### src/rtl/sar_hex_search_pkg.sv
// Shared types and defaults for the successive-approximation search controller.
// Imported by sar_hex_search and anything that instantiates it.
package sar_hex_search_pkg;

   typedef enum logic {
      IDLE = 1'b0,
      TRY  = 1'b1
   } state_t;

   localparam int DEF_WIDTH  = 16;
   localparam int DEF_SETTLE = 1;

endpackage

### src/rtl/sar_hex_search.sv
// MSB-first binary search against an external magnitude comparator.
// One trial per SETTLE cycles, early exit on EQ, start/busy/done handshake.
module sar_hex_search
   import sar_hex_search_pkg::*;
#(
   parameter int WIDTH  = DEF_WIDTH,
   parameter int SETTLE = DEF_SETTLE
) (
   input  logic             clk,
   input  logic             rst_n,
   input  logic             start,
   input  logic             cmp_gt,
   input  logic             cmp_lt,
   input  logic             cmp_eq,
   output logic [WIDTH-1:0] probe,
   output logic             busy,
   output logic             done,
   output logic [WIDTH-1:0] result,
   output logic             found,
   output logic             err
);

   localparam int IDXW = (WIDTH > 1) ? $clog2(WIDTH) : 1;
   localparam int CW   = (SETTLE > 1) ? $clog2(SETTLE) : 1;

   localparam logic [WIDTH-1:0] ONE     = WIDTH'(1);
   localparam logic [WIDTH-1:0] MSB     = ONE << (WIDTH - 1);
   localparam logic [IDXW-1:0]  IDX_TOP = IDXW'(WIDTH - 1);
   localparam logic [CW-1:0]    CNT_TOP = CW'(SETTLE - 1);

   state_t           state_reg, state_next;
   logic [WIDTH-1:0] acc_reg, acc_next;
   logic [IDXW-1:0]  idx_reg, idx_next;
   logic [CW-1:0]    cnt_reg, cnt_next;
   logic [WIDTH-1:0] probe_reg, probe_next;
   logic [WIDTH-1:0] result_reg, result_next;
   logic             busy_reg, busy_next;
   logic             done_reg, done_next;
   logic             found_reg, found_next;
   logic             err_reg, err_next;

   logic [WIDTH-1:0] acc_new;
   logic             flags_onehot;

   // Odd number of flags set, but not all three: exactly one.
   assign flags_onehot = (cmp_gt ^ cmp_lt ^ cmp_eq) & ~(cmp_gt & cmp_lt & cmp_eq);

   always_ff @(posedge clk) begin
      if (!rst_n) begin
         state_reg  <= IDLE;
         acc_reg    <= '0;
         idx_reg    <= '0;
         cnt_reg    <= '0;
         probe_reg  <= '0;
         result_reg <= '0;
         busy_reg   <= 1'b0;
         done_reg   <= 1'b0;
         found_reg  <= 1'b0;
         err_reg    <= 1'b0;
      end else begin
         state_reg  <= state_next;
         acc_reg    <= acc_next;
         idx_reg    <= idx_next;
         cnt_reg    <= cnt_next;
         probe_reg  <= probe_next;
         result_reg <= result_next;
         busy_reg   <= busy_next;
         done_reg   <= done_next;
         found_reg  <= found_next;
         err_reg    <= err_next;
      end
   end

   always_comb begin
      state_next  = state_reg;
      acc_next    = acc_reg;
      idx_next    = idx_reg;
      cnt_next    = cnt_reg;
      probe_next  = probe_reg;
      result_next = result_reg;
      busy_next   = busy_reg;
      done_next   = 1'b0;
      found_next  = found_reg;
      err_next    = err_reg;
      acc_new     = cmp_gt ? probe_reg : acc_reg;

      case (state_reg)
         IDLE: begin
            if (start) begin
               acc_next   = '0;
               idx_next   = IDX_TOP;
               probe_next = MSB;
               cnt_next   = CNT_TOP;
               busy_next  = 1'b1;
               found_next = 1'b0;
               err_next   = 1'b0;
               state_next = TRY;
            end
         end

         TRY: begin
            if (cnt_reg != '0) begin
               cnt_next = cnt_reg - CW'(1);
            end else if (!flags_onehot) begin
               err_next    = 1'b1;
               result_next = probe_reg;
               done_next   = 1'b1;
               busy_next   = 1'b0;
               state_next  = IDLE;
            end else if (cmp_eq) begin
               found_next  = 1'b1;
               result_next = probe_reg;
               done_next   = 1'b1;
               busy_next   = 1'b0;
               state_next  = IDLE;
            end else if (idx_reg == '0) begin
               // Every bit dropped without EQ: only a zero unknown lands here.
               acc_next    = acc_new;
               result_next = acc_new;
               found_next  = 1'b0;
               done_next   = 1'b1;
               busy_next   = 1'b0;
               state_next  = IDLE;
            end else begin
               acc_next   = acc_new;
               idx_next   = idx_reg - IDXW'(1);
               probe_next = acc_new | (ONE << (idx_reg - IDXW'(1)));
               cnt_next   = CNT_TOP;
            end
         end

         default: state_next = IDLE;
      endcase
   end

   assign probe  = probe_reg;
   assign busy   = busy_reg;
   assign done   = done_reg;
   assign result = result_reg;
   assign found  = found_reg;
   assign err    = err_reg;

endmodule
### config.mk
export PLATFORM = ihp-sg13g2
export DESIGN_NAME = sar_hex_search
export DESIGN_NICKNAME = d
export VERILOG_FILES = /design/src/rtl/sar_hex_search_pkg.sv /design/src/rtl/sar_hex_search.sv
export SDC_FILE = /design/constraint.sdc
export NUM_CORES = 1
export LEC_CHECK = 0
export BUFFER_PORTS_ARGS = -buffer_cell sg13g2_buf_2
export CORE_ASPECT_RATIO = 1.1
export CORE_MARGIN = 20
export CORE_UTILIZATION = 45
export CTS_BUF_LIST = sg13g2_buf_8
export CTS_CLUSTER_SIZE = 6
export DETAILED_ROUTE_END_ITERATION = 10
export PLACE_DENSITY = 0.62
export SYNTH_ARGS = -nofsm -noshare
export SYNTH_HDL_FRONTEND = slang
export SYNTH_SLANG_ARGS = --single-unit
### constraint.sdc
create_clock -name clk -period 1.5 [get_ports clk]
set_input_delay 0.15 -clock clk [delete_from_list [all_inputs] [get_ports clk]]
set_output_delay 0.15 -clock clk [all_outputs]
set_load 0.01 [all_outputs]
== After elaboration in Yosys (flattened, before gate mapping) ==
Cells that the tools add are included.

* $add $sub $neg: 2
* Equal/unequal tests: 9
* Shift-type cells: 1
* Muxes and demuxes: 46
* Bitwise operators: 10
* Reduce and logical (&&, ||, !) cells: 8

{| class="wikitable"
|+ Operators with widths
! kind !! number
|-
| $mux 16 || 13
|-
| $pmux 16 s2 || 2
|-
| $mux 1 || 20
|-
| $mux 4 || 5
|-
| $or 16x16->16 || 1
|-
| $shl 1x4->16 const A || 1
|-
| $ne 2x2->1 const B || 5
|-
| $pmux 1 s2 || 5
|-
| $reduce_and 3->1 || 3
|-
| $pmux 4 s2 || 1
|-
| $reduce_and 4->1 || 2
|-
| $ne 3x2->1 const B || 2
|-
| $reduce_and 5->1 || 1
|-
| $logic_not 4->1 || 1
|-
| $ne 4x3->1 const B || 1
|-
| $not 1->1 || 4
|-
| $sub 4x1->4 const B || 1
|-
| $and 1x1->1 || 3
|-
| $reduce_or 3->1 || 1
|-
| $ne 2x1->1 const B || 1
|-
| $xor 1x1->1 || 2
|-
| $sub 1x1->1 const B || 1
|}

* Bits in registers: 58
* Logic and storage cells: 86

== Longest topological paths before layout ==
Gate-level depths: netlist of run 1.

* Depth after elaboration: 8
* Mapped depth: 7
* Mapped depth without buffers: 4

== Worst setup path before layout of run 1 ==
Ideal clock, no wire load.

* Path type: register to register
* Start: register state_reg
* End: register probe_reg[14] (netlist: probe[14])
* Library setup time: 0.125 ns
* Data arrival time: 0.869 ns
* Required time: 1.375 ns
* Slack: 0.506 ns
* Stages on the path, launching flop included: 8
* Clock period less this slack: 0.994 ns
* Cell sequence: dfrbpq_1 -> buf_8 -> nor2b_1 -> nand3_1 -> buf_4 -> buf_8 -> a221oi_1 -> nor3_2

* Longest elaborated chain between the ends: 3
* Elaborated cells between the ends (all ways): 8
* Those cells by class: eq/ne: 5; mux: 1; bitwise: 1; reduce/logical: 1

{| class="wikitable"
|+ RTL lines
! item !! RTL line !! RTL
|-
| start: declaration || sar_hex_search.sv:31 || <nowiki>state_t state_reg, state_next;</nowiki>
|-
| start signal: assignment || sar_hex_search.sv:61 || <nowiki>state_reg <= state_next;</nowiki>
|-
| $not 1->1 || -- ||
|-
| $ne 2x2->1 (no line) || -- ||
|-
| $reduce_and 5->1 (no line) || -- ||
|-
| end signal: assignment || sar_hex_search.sv:65 || <nowiki>probe_reg <= probe_next;</nowiki>
|-
| end: declaration || sar_hex_search.sv:35 || <nowiki>logic [WIDTH-1:0] probe_reg, probe_next;</nowiki>
|}

Parallel ways exist; a longest one is shown, timed or not.
A chain may end at the register's enable or synchronous reset.

== Worst setup path after layout of run 1 ==
* Start: register state_reg
* End: register acc_reg[3]

* Longest elaborated chain between the ends: 3
* Elaborated cells between the ends (all ways): 7
* Those cells by class: eq/ne: 4; mux: 1; bitwise: 1; reduce/logical: 1

{| class="wikitable"
|+ RTL lines
! item !! RTL line !! RTL
|-
| $not 1->1 || -- ||
|-
| $ne 2x2->1 (no line) || -- ||
|-
| $reduce_and 4->1 (no line) || -- ||
|-
| end signal: assignment || sar_hex_search.sv:62 || <nowiki>acc_reg <= acc_next;</nowiki>
|-
| end: declaration || sar_hex_search.sv:32 || <nowiki>logic [WIDTH-1:0] acc_reg, acc_next;</nowiki>
|}

Parallel ways exist; a longest one is shown, timed or not.

==> results.toml, run 1 <==
[logic_synthesis]
synth_cell_types = 33
ys_seq_elements = 57
syn-instance-count = 367
yosys-top-cells-count = "dfrbpq_1, nand2_1, a21oi_1"
synth-seq-area-share_pct = 46.9
yosysTopAreaCellShare_pct = 46.9
yosys.area.top_type = "dfrbpq_1"
synth_area_leaders = "dfrbpq_1, a21oi_1, nand2_1"
yosysMostFrequentCell = "dfrbpq_1"
ys_warn_count = 1
ys.flop_type = "dfrbpq_1"
synth_area_um2 = 5950
avgSynthCellArea_um2 = 16.2

[drt]
dr_wl_metal4_um = 479
first_iter_violations = 145
ant_nets = 0
wl_metal3_um = 5440
wl_um = 11700
drc_errors = 0
drt_pass1_iterations = 4
wl_per_cell_um = 23.2
metal2Wirelength_um = 5770
via_per_inst = 5.75
via_count = 2891

[sta]
max_freq_mhz = 795
slew_violations = 0
tns_ps = 0
min_period_ps = 1260
drv_fanout = 1
period_share_pct = 83.9
hold_viol = 0
fin_skew_ps = 6.67
slew_headroom_pct = 88.6
finalSetupViolCount = 0
tightestPinTransition_ps = 285
rsz0062_at_grt = "false"

[global_routing]
grt_pass1_wl_um = 18700
grt_pass1_vias = 2996
grt_max_degree = 17
grt_use_total_pct = 6.97
antenna_found_initial = 0
overflow = 0

[clock_tree]
clk_pin_slew_ps = 30
cts_max_level = 4
hold_buffers = 0
cts_resized = 0
clockBufferDepth = 2
cts_root_buffer = "buf_8"
cts_setup_buffers = 0
cts_tree = "built"
clkLatencyLatePin_ps = 230
numClockSinks = 57
numCtsBuffers = 17

[placed_design]
dpl.hpwl_um = 8910
dp.cells = 479
gp_congestion = 0.496
numPortBuffers = 41

[critical_path]
cp.arrival_ps = 1360
worstPathRequired_ps = 1600
slowest_delay_ps = 280
reg2reg_from = "state_reg"
cp_num_buf_inv = 2
worstSetupStartpointType = "flip-flop"
ff2ff_path_depth = 6
path_cells = "buf_2 -> nand2b_1 -> o21ai_1 -> buf_1 -> nand2_1 -> a21oi_1"
crit_type = "flip-flop to flip-flop"
crit_slowest_cell = "nand2b_1"
end_kind = "flip-flop"
r2r_slack_ps = 240
path_max_fanout = 8
reg2reg_to = "acc_reg[3]"
path_delay_family = "simple AND/OR/NAND/NOR gates"

[pwr]
ir_drop_v = 0.00871
internal_power_uw = 3050
seqPwrFrac_pct = 57.2
switching_share_pct = 18.1
p_per_area_nw_per_um2 = 525
p_sw_uw = 675
power.leakage_uw = 0.382
p_clk_share_pct = 35.0
combinationalPowerShare_pct = 7.7

[final_layout]
nets = 504
antennaDiodeCount = 0
syn2layout_area_growth_pct = 19.1
final_cells = 503
final_util_pct = 55.3
nFillCells = 772
drive_gt1_share_pct = 13.9

[min_path]
hold_path.class = "primary input to flip-flop"
worstHoldStart = "rst_n"
hold_end = "probe[15]"
hold_depth = 3

[outcome]
violations = "max-fanout violations"
status = "finished, violations left"

[floorplanning]
die_height_um = 161
start_util_pct = 46.4
rows = 31
core_area_um2 = 12800
die-area_um2 = 24000
die_x_um = 150
tapCellCount = 0
io_pins = 42

[flow_run]
drv_cap = 0
worst reg2reg max path, delay by kind of cell, from the launching register on:
kind	cells	stage delay, ps
simple gates	2	380
buf+inv	2	340
flops	1	220
compound gates	2	190
cell usage in the layout (no fill, tap or decap):
cell and count:
mux2_1 18, nor2b_1 6, xnor2_1 2, nor2_2 2, o21ai_1 23, tiehi 57, nand3b_1 1, a21oi_2 2
nand4_1 11, buf_8 17, a21oi_1 46, nor4_2 1, nor3_2 2, nor2_1 11, a221oi_1 10, xor2_1 1
inv_1 32, nand2b_1 19, dfrbpq_1 57, nor3_1 18, and3_1 3, a21o_1 19, buf_4 2, and2_1 4
nand3_1 1, buf_1 38, a22oi_1 4, nand2_1 47, or2_1 3, buf_2 43, nor4_1 1, or4_1 1
inv_2 1
how the worst max path moves through the flow:
stage / start / to / slack (ps) / depth (start not counted)
2_1_floorplan: state_reg / probe[14] / 510 / 7
3_3_place_gp: cmp_gt / probe[6] / 230 / 8
3_5_place_dp: cmp_gt / probe[6] / 220 / 8
4_1_cts: state_reg / acc_reg[4] / 280 / 6
5_1_grt: state_reg / acc_reg[9] / 140 / 6
6_report: state_reg / acc_reg[3] / 240 / 6
metrics by stage:
stage / power, uW / setup WS [ps] / hold slack [ps] / area [um2]
after floorplan: 2370 / 506 / 281 / 6360
after global placement: 2430 / 232 / 276 / 6660
after global routing: 3850 / 145 / 92.5 / 7090
after CTS: 3750 / 277 / 89.3 / 7090
after detailed placement: 2440 / 221 / 277 / 6660
final: 3720 / 242 / 97.7 / 7090
area by class of cell:
| class | instances | area (um2) | share of cell area, % |
|---|---|---|---|
| Sequential cell | 57 | 2790 | 39.4 |
| Timing Repair Buffer | 83 | 695 | 9.80 |
| Clock inverter | 7 | 38.1 | 0.537 |
| Tie cell | 57 | 414 | 5.83 |
| Clock buffer | 17 | 401 | 5.65 |
| Inverter | 26 | 143 | 2.02 |
| Multi-Input combinational cell | 256 | 2610 | 36.8 |
power groups by stage:
stage	Sequential (uW)	Clock (uW)	Combinational (uW)
after floorplan	2150	0	221
after global placement	2150	0	283
after detailed placement	2150	0	286
after CTS	2130	1330	287
after global routing	2130	1400	320
final	2130	1300	288
logic make-up (layout without fill, tap and decap cells):
family                    count (synthesis)  after routing  share of synthesized area [%]
muxes                                    18             18                           5.48
buffers and inverters                    53            133                           9.14
AOI/OAI and AO/OA                       104            104                           18.2
and+or+nand+nor                         131            131                           19.4
xor gates and xnor gates                  3              3                          0.731
other                                     1             57                          0.122
DFF                                      57             57                           46.9
layer usage:
layer   vias up  track usage (%)  share of wire (%)
Metal5        -                0                  0
Metal1     1523                -                  -
Metal4        0           0.0945                4.1
Metal3       74             11.6                 47
Metal2     1294             16.7                 49
Power figures use the tool's default switching activity.
==> inputs of run 2 (changes only) <==
PLACE_DENSITY = 0.65   (was 0.62)
clock period = 1.09 ns   (was 1.5 ns; I/O delays follow)
==> run 2 against run 1 <==
Clock skew down 2.3 ps. First-iteration DRC count up 17%. Utilization up 1.7 points. Setup slack worse by 180 ps. Clock power up 38%. Total power up 39%. Final area up 3.1%. Highest routed layer unchanged. Global-route usage up 0.18 points. Routed wire length up 2.7%. Largest power group unchanged. Critical path depth unchanged. The run still ends with max-fanout violations unresolved.
==> results.toml, run 2 (synthesis results as in run 1) <==
[outcome]
status = "finished, violations left"
violations = "max-fanout violations"

[sta]
drv_fanout = 1
rsz0062_at_grt = "false"
finalSetupViolCount = 0
fin_skew_ps = 4.37
whs_ps = 121
slew_headroom_pct = 89.5
min_period_ps = 1030
slew_violations = 0
tightestPinTransition_ps = 264
hold_viol = 0
period_share_pct = 94.6
max_freq_mhz = 970

[final_layout]
multiInputGateArea_um2 = 2630
final_cell_mix = "buf_2, tiehi, dfrbpq_1"
syn2layout_area_growth_pct = 22.9
nFillCells = 739
antennaDiodeCount = 0
layout_commonest_cell = "buf_2"
final_area_um2 = 7320
nets = 516
final_cells = 515
regArea_um2 = 2790
final_util_pct = 57.1
drive_gt1_share_pct = 19.0

[drt]
wl_metal3_um = 5470
first_iter_violations = 169
wl_per_cell_um = 23.3
dr_wl_metal4_um = 326
drt_pass1_iterations = 4
drc_errors = 0
wl_um = 12000
via_per_inst = 5.70
via_count = 2933
ant_nets = 0
metal2Wirelength_um = 6210

[min_path]
hold_path.class = "primary input to flip-flop"
hold_depth = 3

[global_routing]
grt_pass1_vias = 2972
overflow = 0
grt_pass1_wl_um = 18900
grt_max_degree = 17
grt_use_total_pct = 7.15
antenna_found_initial = 0

[clock_tree]
clkLatencyLatePin_ps = 230
hold_buffers = 0
cts_max_level = 4
clk_pin_slew_ps = 30
cts_root_buffer = "buf_8"
numCtsBuffers = 17
clockBufferDepth = 2
cts_tree = "built"
numClockSinks = 57

[floorplanning]
tapCellCount = 0
io_pins = 42
die-area_um2 = 24000
core_area_um2 = 12800
rows = 31
die_x_um = 150
start_util_pct = 46.4
die_height_um = 161

[critical_path]
worstSetupStartpointType = "flip-flop"
ff2ff_path_depth = 6
crit_end = "probe[13]"
startpoint = "idx_reg[1]"
cp.arrival_ps = 1120
crit_type = "flip-flop to flip-flop"
reg2reg_from = "idx_reg[1]"
end_kind = "flip-flop"
r2r_slack_ps = 60
worstPathRequired_ps = 1170
path_max_fanout = 8
reg2reg_to = "probe[13]"

[pwr]
power.leakage_uw = 0.375
ir_drop_v = 0.00975
power_uw = 5180
p_per_area_nw_per_um2 = 708

[placed_design]
postPlaceCellArea_um2 = 6820
numPortBuffers = 41
gp_congestion = 0.501
dpl.hpwl_um = 8990
dp.cells = 490

[flow_run]
drv_cap = 0
-- run 2: critical path, stage by stage, from the launching register on --
cell and delay, ps:
dfrbpq_1 190, buf_2 140, nor4_2 70, nor3_2 160
buf_2 160, nor3_1 50, nor3_1 120
-- run 2: where the power goes --
group	switching (uW)	total (uW)	internal (uW)
clock network	645	1800	1150
registers	28.4	2930	2900
logic	273	457	184
total	946	5180	4240
-- run 2: layout make-up --
| class | instances | share of cell area, % |
|---|---|---|
| tie | 57 | 5.65 |
| timing repair buffer | 95 | 12.2 |
| sequential | 57 | 38.2 |
| clock inverter | 7 | 0.521 |
| clock buffer | 17 | 5.48 |
| multi-input combinational | 256 | 36.0 |
| inverter | 26 | 1.96 |
-- run 2: repair_timing --
action,in CTS,in global routing
endpoints found under the setup margin,0,40
resized for setup,0,12
setup buffers,0,2
-- run 2: how the worst min path moves through the flow --
stage	endpoint	startpoint	slack, ps
after floorplan	found	cmp_lt	260
after global placement	busy	busy	270
after detailed placement	busy	busy	290
after CTS	probe[15]	rst_n	110
after global routing	probe[15]	rst_n	120
final	probe[15]	rst_n	120
-- run 2: routing by layer --
layer / GRT usage (%) / share of wire [%] / vias to the layer above
Metal1: - / - / 1547
Metal2: 17.8 / 52 / 1309
Metal3: 11.5 / 46 / 77
Metal4: 0 / 2.7 / 0
Metal5: 0 / 0 / -
-- run 2: stage by stage --
| step | setup WS (ps) | TNS, ps |
|---|---|---|
| final | 59.0 | 0 |
| after global routing | 0.982 | 0 |
| after CTS | 18.2 | 0 |
| after detailed placement | -8.77 | -8.77 |
| after global placement | 16.6 | 0 |
| after floorplan | 95.9 | 0 |
==> inputs of run 3 (changes only) <==
PLACE_DENSITY = 0.75   (was 0.65)
==> run 3 against run 2 <==
Sequential power barely moved. The run still ends with max-fanout violations unresolved. Register-to-register slack got worse by 20 ps. Routed wire length is 1.5% lower. Highest routed layer is now Metal5. Utilization up 0.20 points. Critical endpoint is now result[2]. Largest power group unchanged.
==> results.toml, run 3 (synthesis results as in run 1) <==
[min_path]
hold_path.class = "primary input to flip-flop"
worstHoldStart = "rst_n"

[critical_path]
path_cells = "or4_1 -> nand4_1 -> buf_4 -> buf_2 -> a21oi_1 -> a21o_1"
path_max_fanout = 7
reg2reg_from = "idx_reg[0]"
crit_slowest_cell = "or4_1"
startpoint = "idx_reg[0]"
path_delay_family = "simple AND/OR/NAND/NOR gates"
worstPathRequired_ps = 1200
cp_num_buf_inv = 2
worstSetupStartpointType = "flip-flop"
cp.arrival_ps = 1160
crit_type = "flip-flop to flip-flop"
slowest_delay_ps = 260
end_kind = "flip-flop"

[placed_design]
gp_congestion = 0.500
place_ws_ps = -28.3
dpl.hpwl_um = 9200
dp.cells = 494
numPortBuffers = 41

[outcome]
status = "finished, violations left"
violations = "max-fanout violations"

[sta]
min_period_ps = 1050
max_freq_mhz = 949
final.setup.worst_slack_ps = 35.9
slew_headroom_pct = 91.9
tightestPinTransition_ps = 202
fin_skew_ps = 6.51
period_share_pct = 96.7
whs_ps = 110
drv_fanout = 1
finalSetupViolCount = 0
hold_viol = 0
rsz0062_at_grt = "true"
slew_violations = 0

[pwr]
power.leakage_uw = 0.378
internal_power_uw = 4230
p_clk_share_pct = 34.3
combinationalPowerShare_pct = 8.7
ir_drop_v = 0.00835
switching_share_pct = 17.7
p_per_area_nw_per_um2 = 701
p_sw_uw = 911
seqPwrFrac_pct = 57.0

[drt]
ant_nets = 0
drc_errors = 0
wl_per_cell_um = 22.7
first_iter_violations = 213
via_count = 2974
via_per_inst = 5.72
drt_pass1_iterations = 4
wl_um = 11800

[global_routing]
grt_use_total_pct = 6.87
grt_pass1_wl_um = 18700
grt_pass1_vias = 3085
overflow = 0
grt_max_degree = 17
antenna_found_initial = 0

[final_layout]
final_util_pct = 57.3
syn2layout_area_growth_pct = 23.3
antennaDiodeCount = 0
final_cell_mix = "buf_2, tiehi, dfrbpq_1"
layout_commonest_cell = "buf_2"
final_cells = 520
drive_gt1_share_pct = 18.3
nets = 521

[clock_tree]
cts_tree = "built"
cts_max_level = 4
clk_pin_slew_ps = 30
cts_root_buffer = "buf_8"
hold_buffers = 0
clockBufferDepth = 2
numCtsBuffers = 17
numClockSinks = 57
clkLatencyLatePin_ps = 220

[flow_run]
drv_cap = 0

[floorplanning]
die-area_um2 = 24000
rows = 31
io_pins = 42
die_height_um = 161
core_area_um2 = 12800
die_x_um = 150
start_util_pct = 46.4
tapCellCount = 0
run 3: changes by cell type in the layout (fill, tap and decap cells not counted), moves of 2 or more:
cell / before / now
buf_1: 26 / 33
nor3_1: 15 / 18
nor3_2: 5 / 2
buf_4: 4 / 2
run 3: final cells by class:
class                   instances  area, um2
tie cells                      57        414
inverters                      26        143
clock inverters                 7       38.1
clock buffers                  17        401
repair buffers                100        931
flip-flops and latches         57       2790
fillers                       720       5480
multi-input cells             256       2620
run 3: power by group through the flow:
stage          clock [uW]  sequential, uW  combinational [uW]
2_1_floorplan           0            2950                 304
6_report             1770            2930                 448
5_1_grt              1900            2930                 495
3_3_place_gp            0            2950                 424
3_5_place_dp            0            2950                 431
4_1_cts              1790            2930                 432
run 3: repair_timing:
action                                  4_1_cts  5_1_grt
resized for setup                             0       11
hold endpoints to repair                      0        0
setup buffers                                 0        3
endpoints found under the setup margin        0       45
run 3: final timing paths:
| check | endpoint | slack (ps) | cells after the start |
|---|---|---|---|
| setup reg to reg | result[2] | 40 | 6 |
| hold reg to reg | busy | 280 | 2 |
| setup / recovery | result[2] | 40 | 6 |
| hold / removal | probe[15] | 110 | 3 |
run 3: stage by stage:
step	power, uW	setup TNS [ps]	area [um2]
after global placement	3370	0	6840
final	5150	0	7340
after detailed placement	3380	-130	6840
after floorplan	3260	0	6360
after CTS	5150	0	7280
after global routing	5330	-284	7340
run 3: layer usage:
layer   vias up  GRT usage (%)  routed length, um
Metal5        -              0                 18
Metal4        2          0.132                662
Metal3       90           11.1               5160
Metal2     1315           16.9               5970
Metal1     1567              -                  -
run 3: worst reg2reg max path, delay by kind of cell, from the launching register on:
family                 cells  stage delay [ps]
buffers and inverters      2              230
and+or+nand+nor            2              330
DFF                        1              200
AOI/OAI and AO/OA          2              180
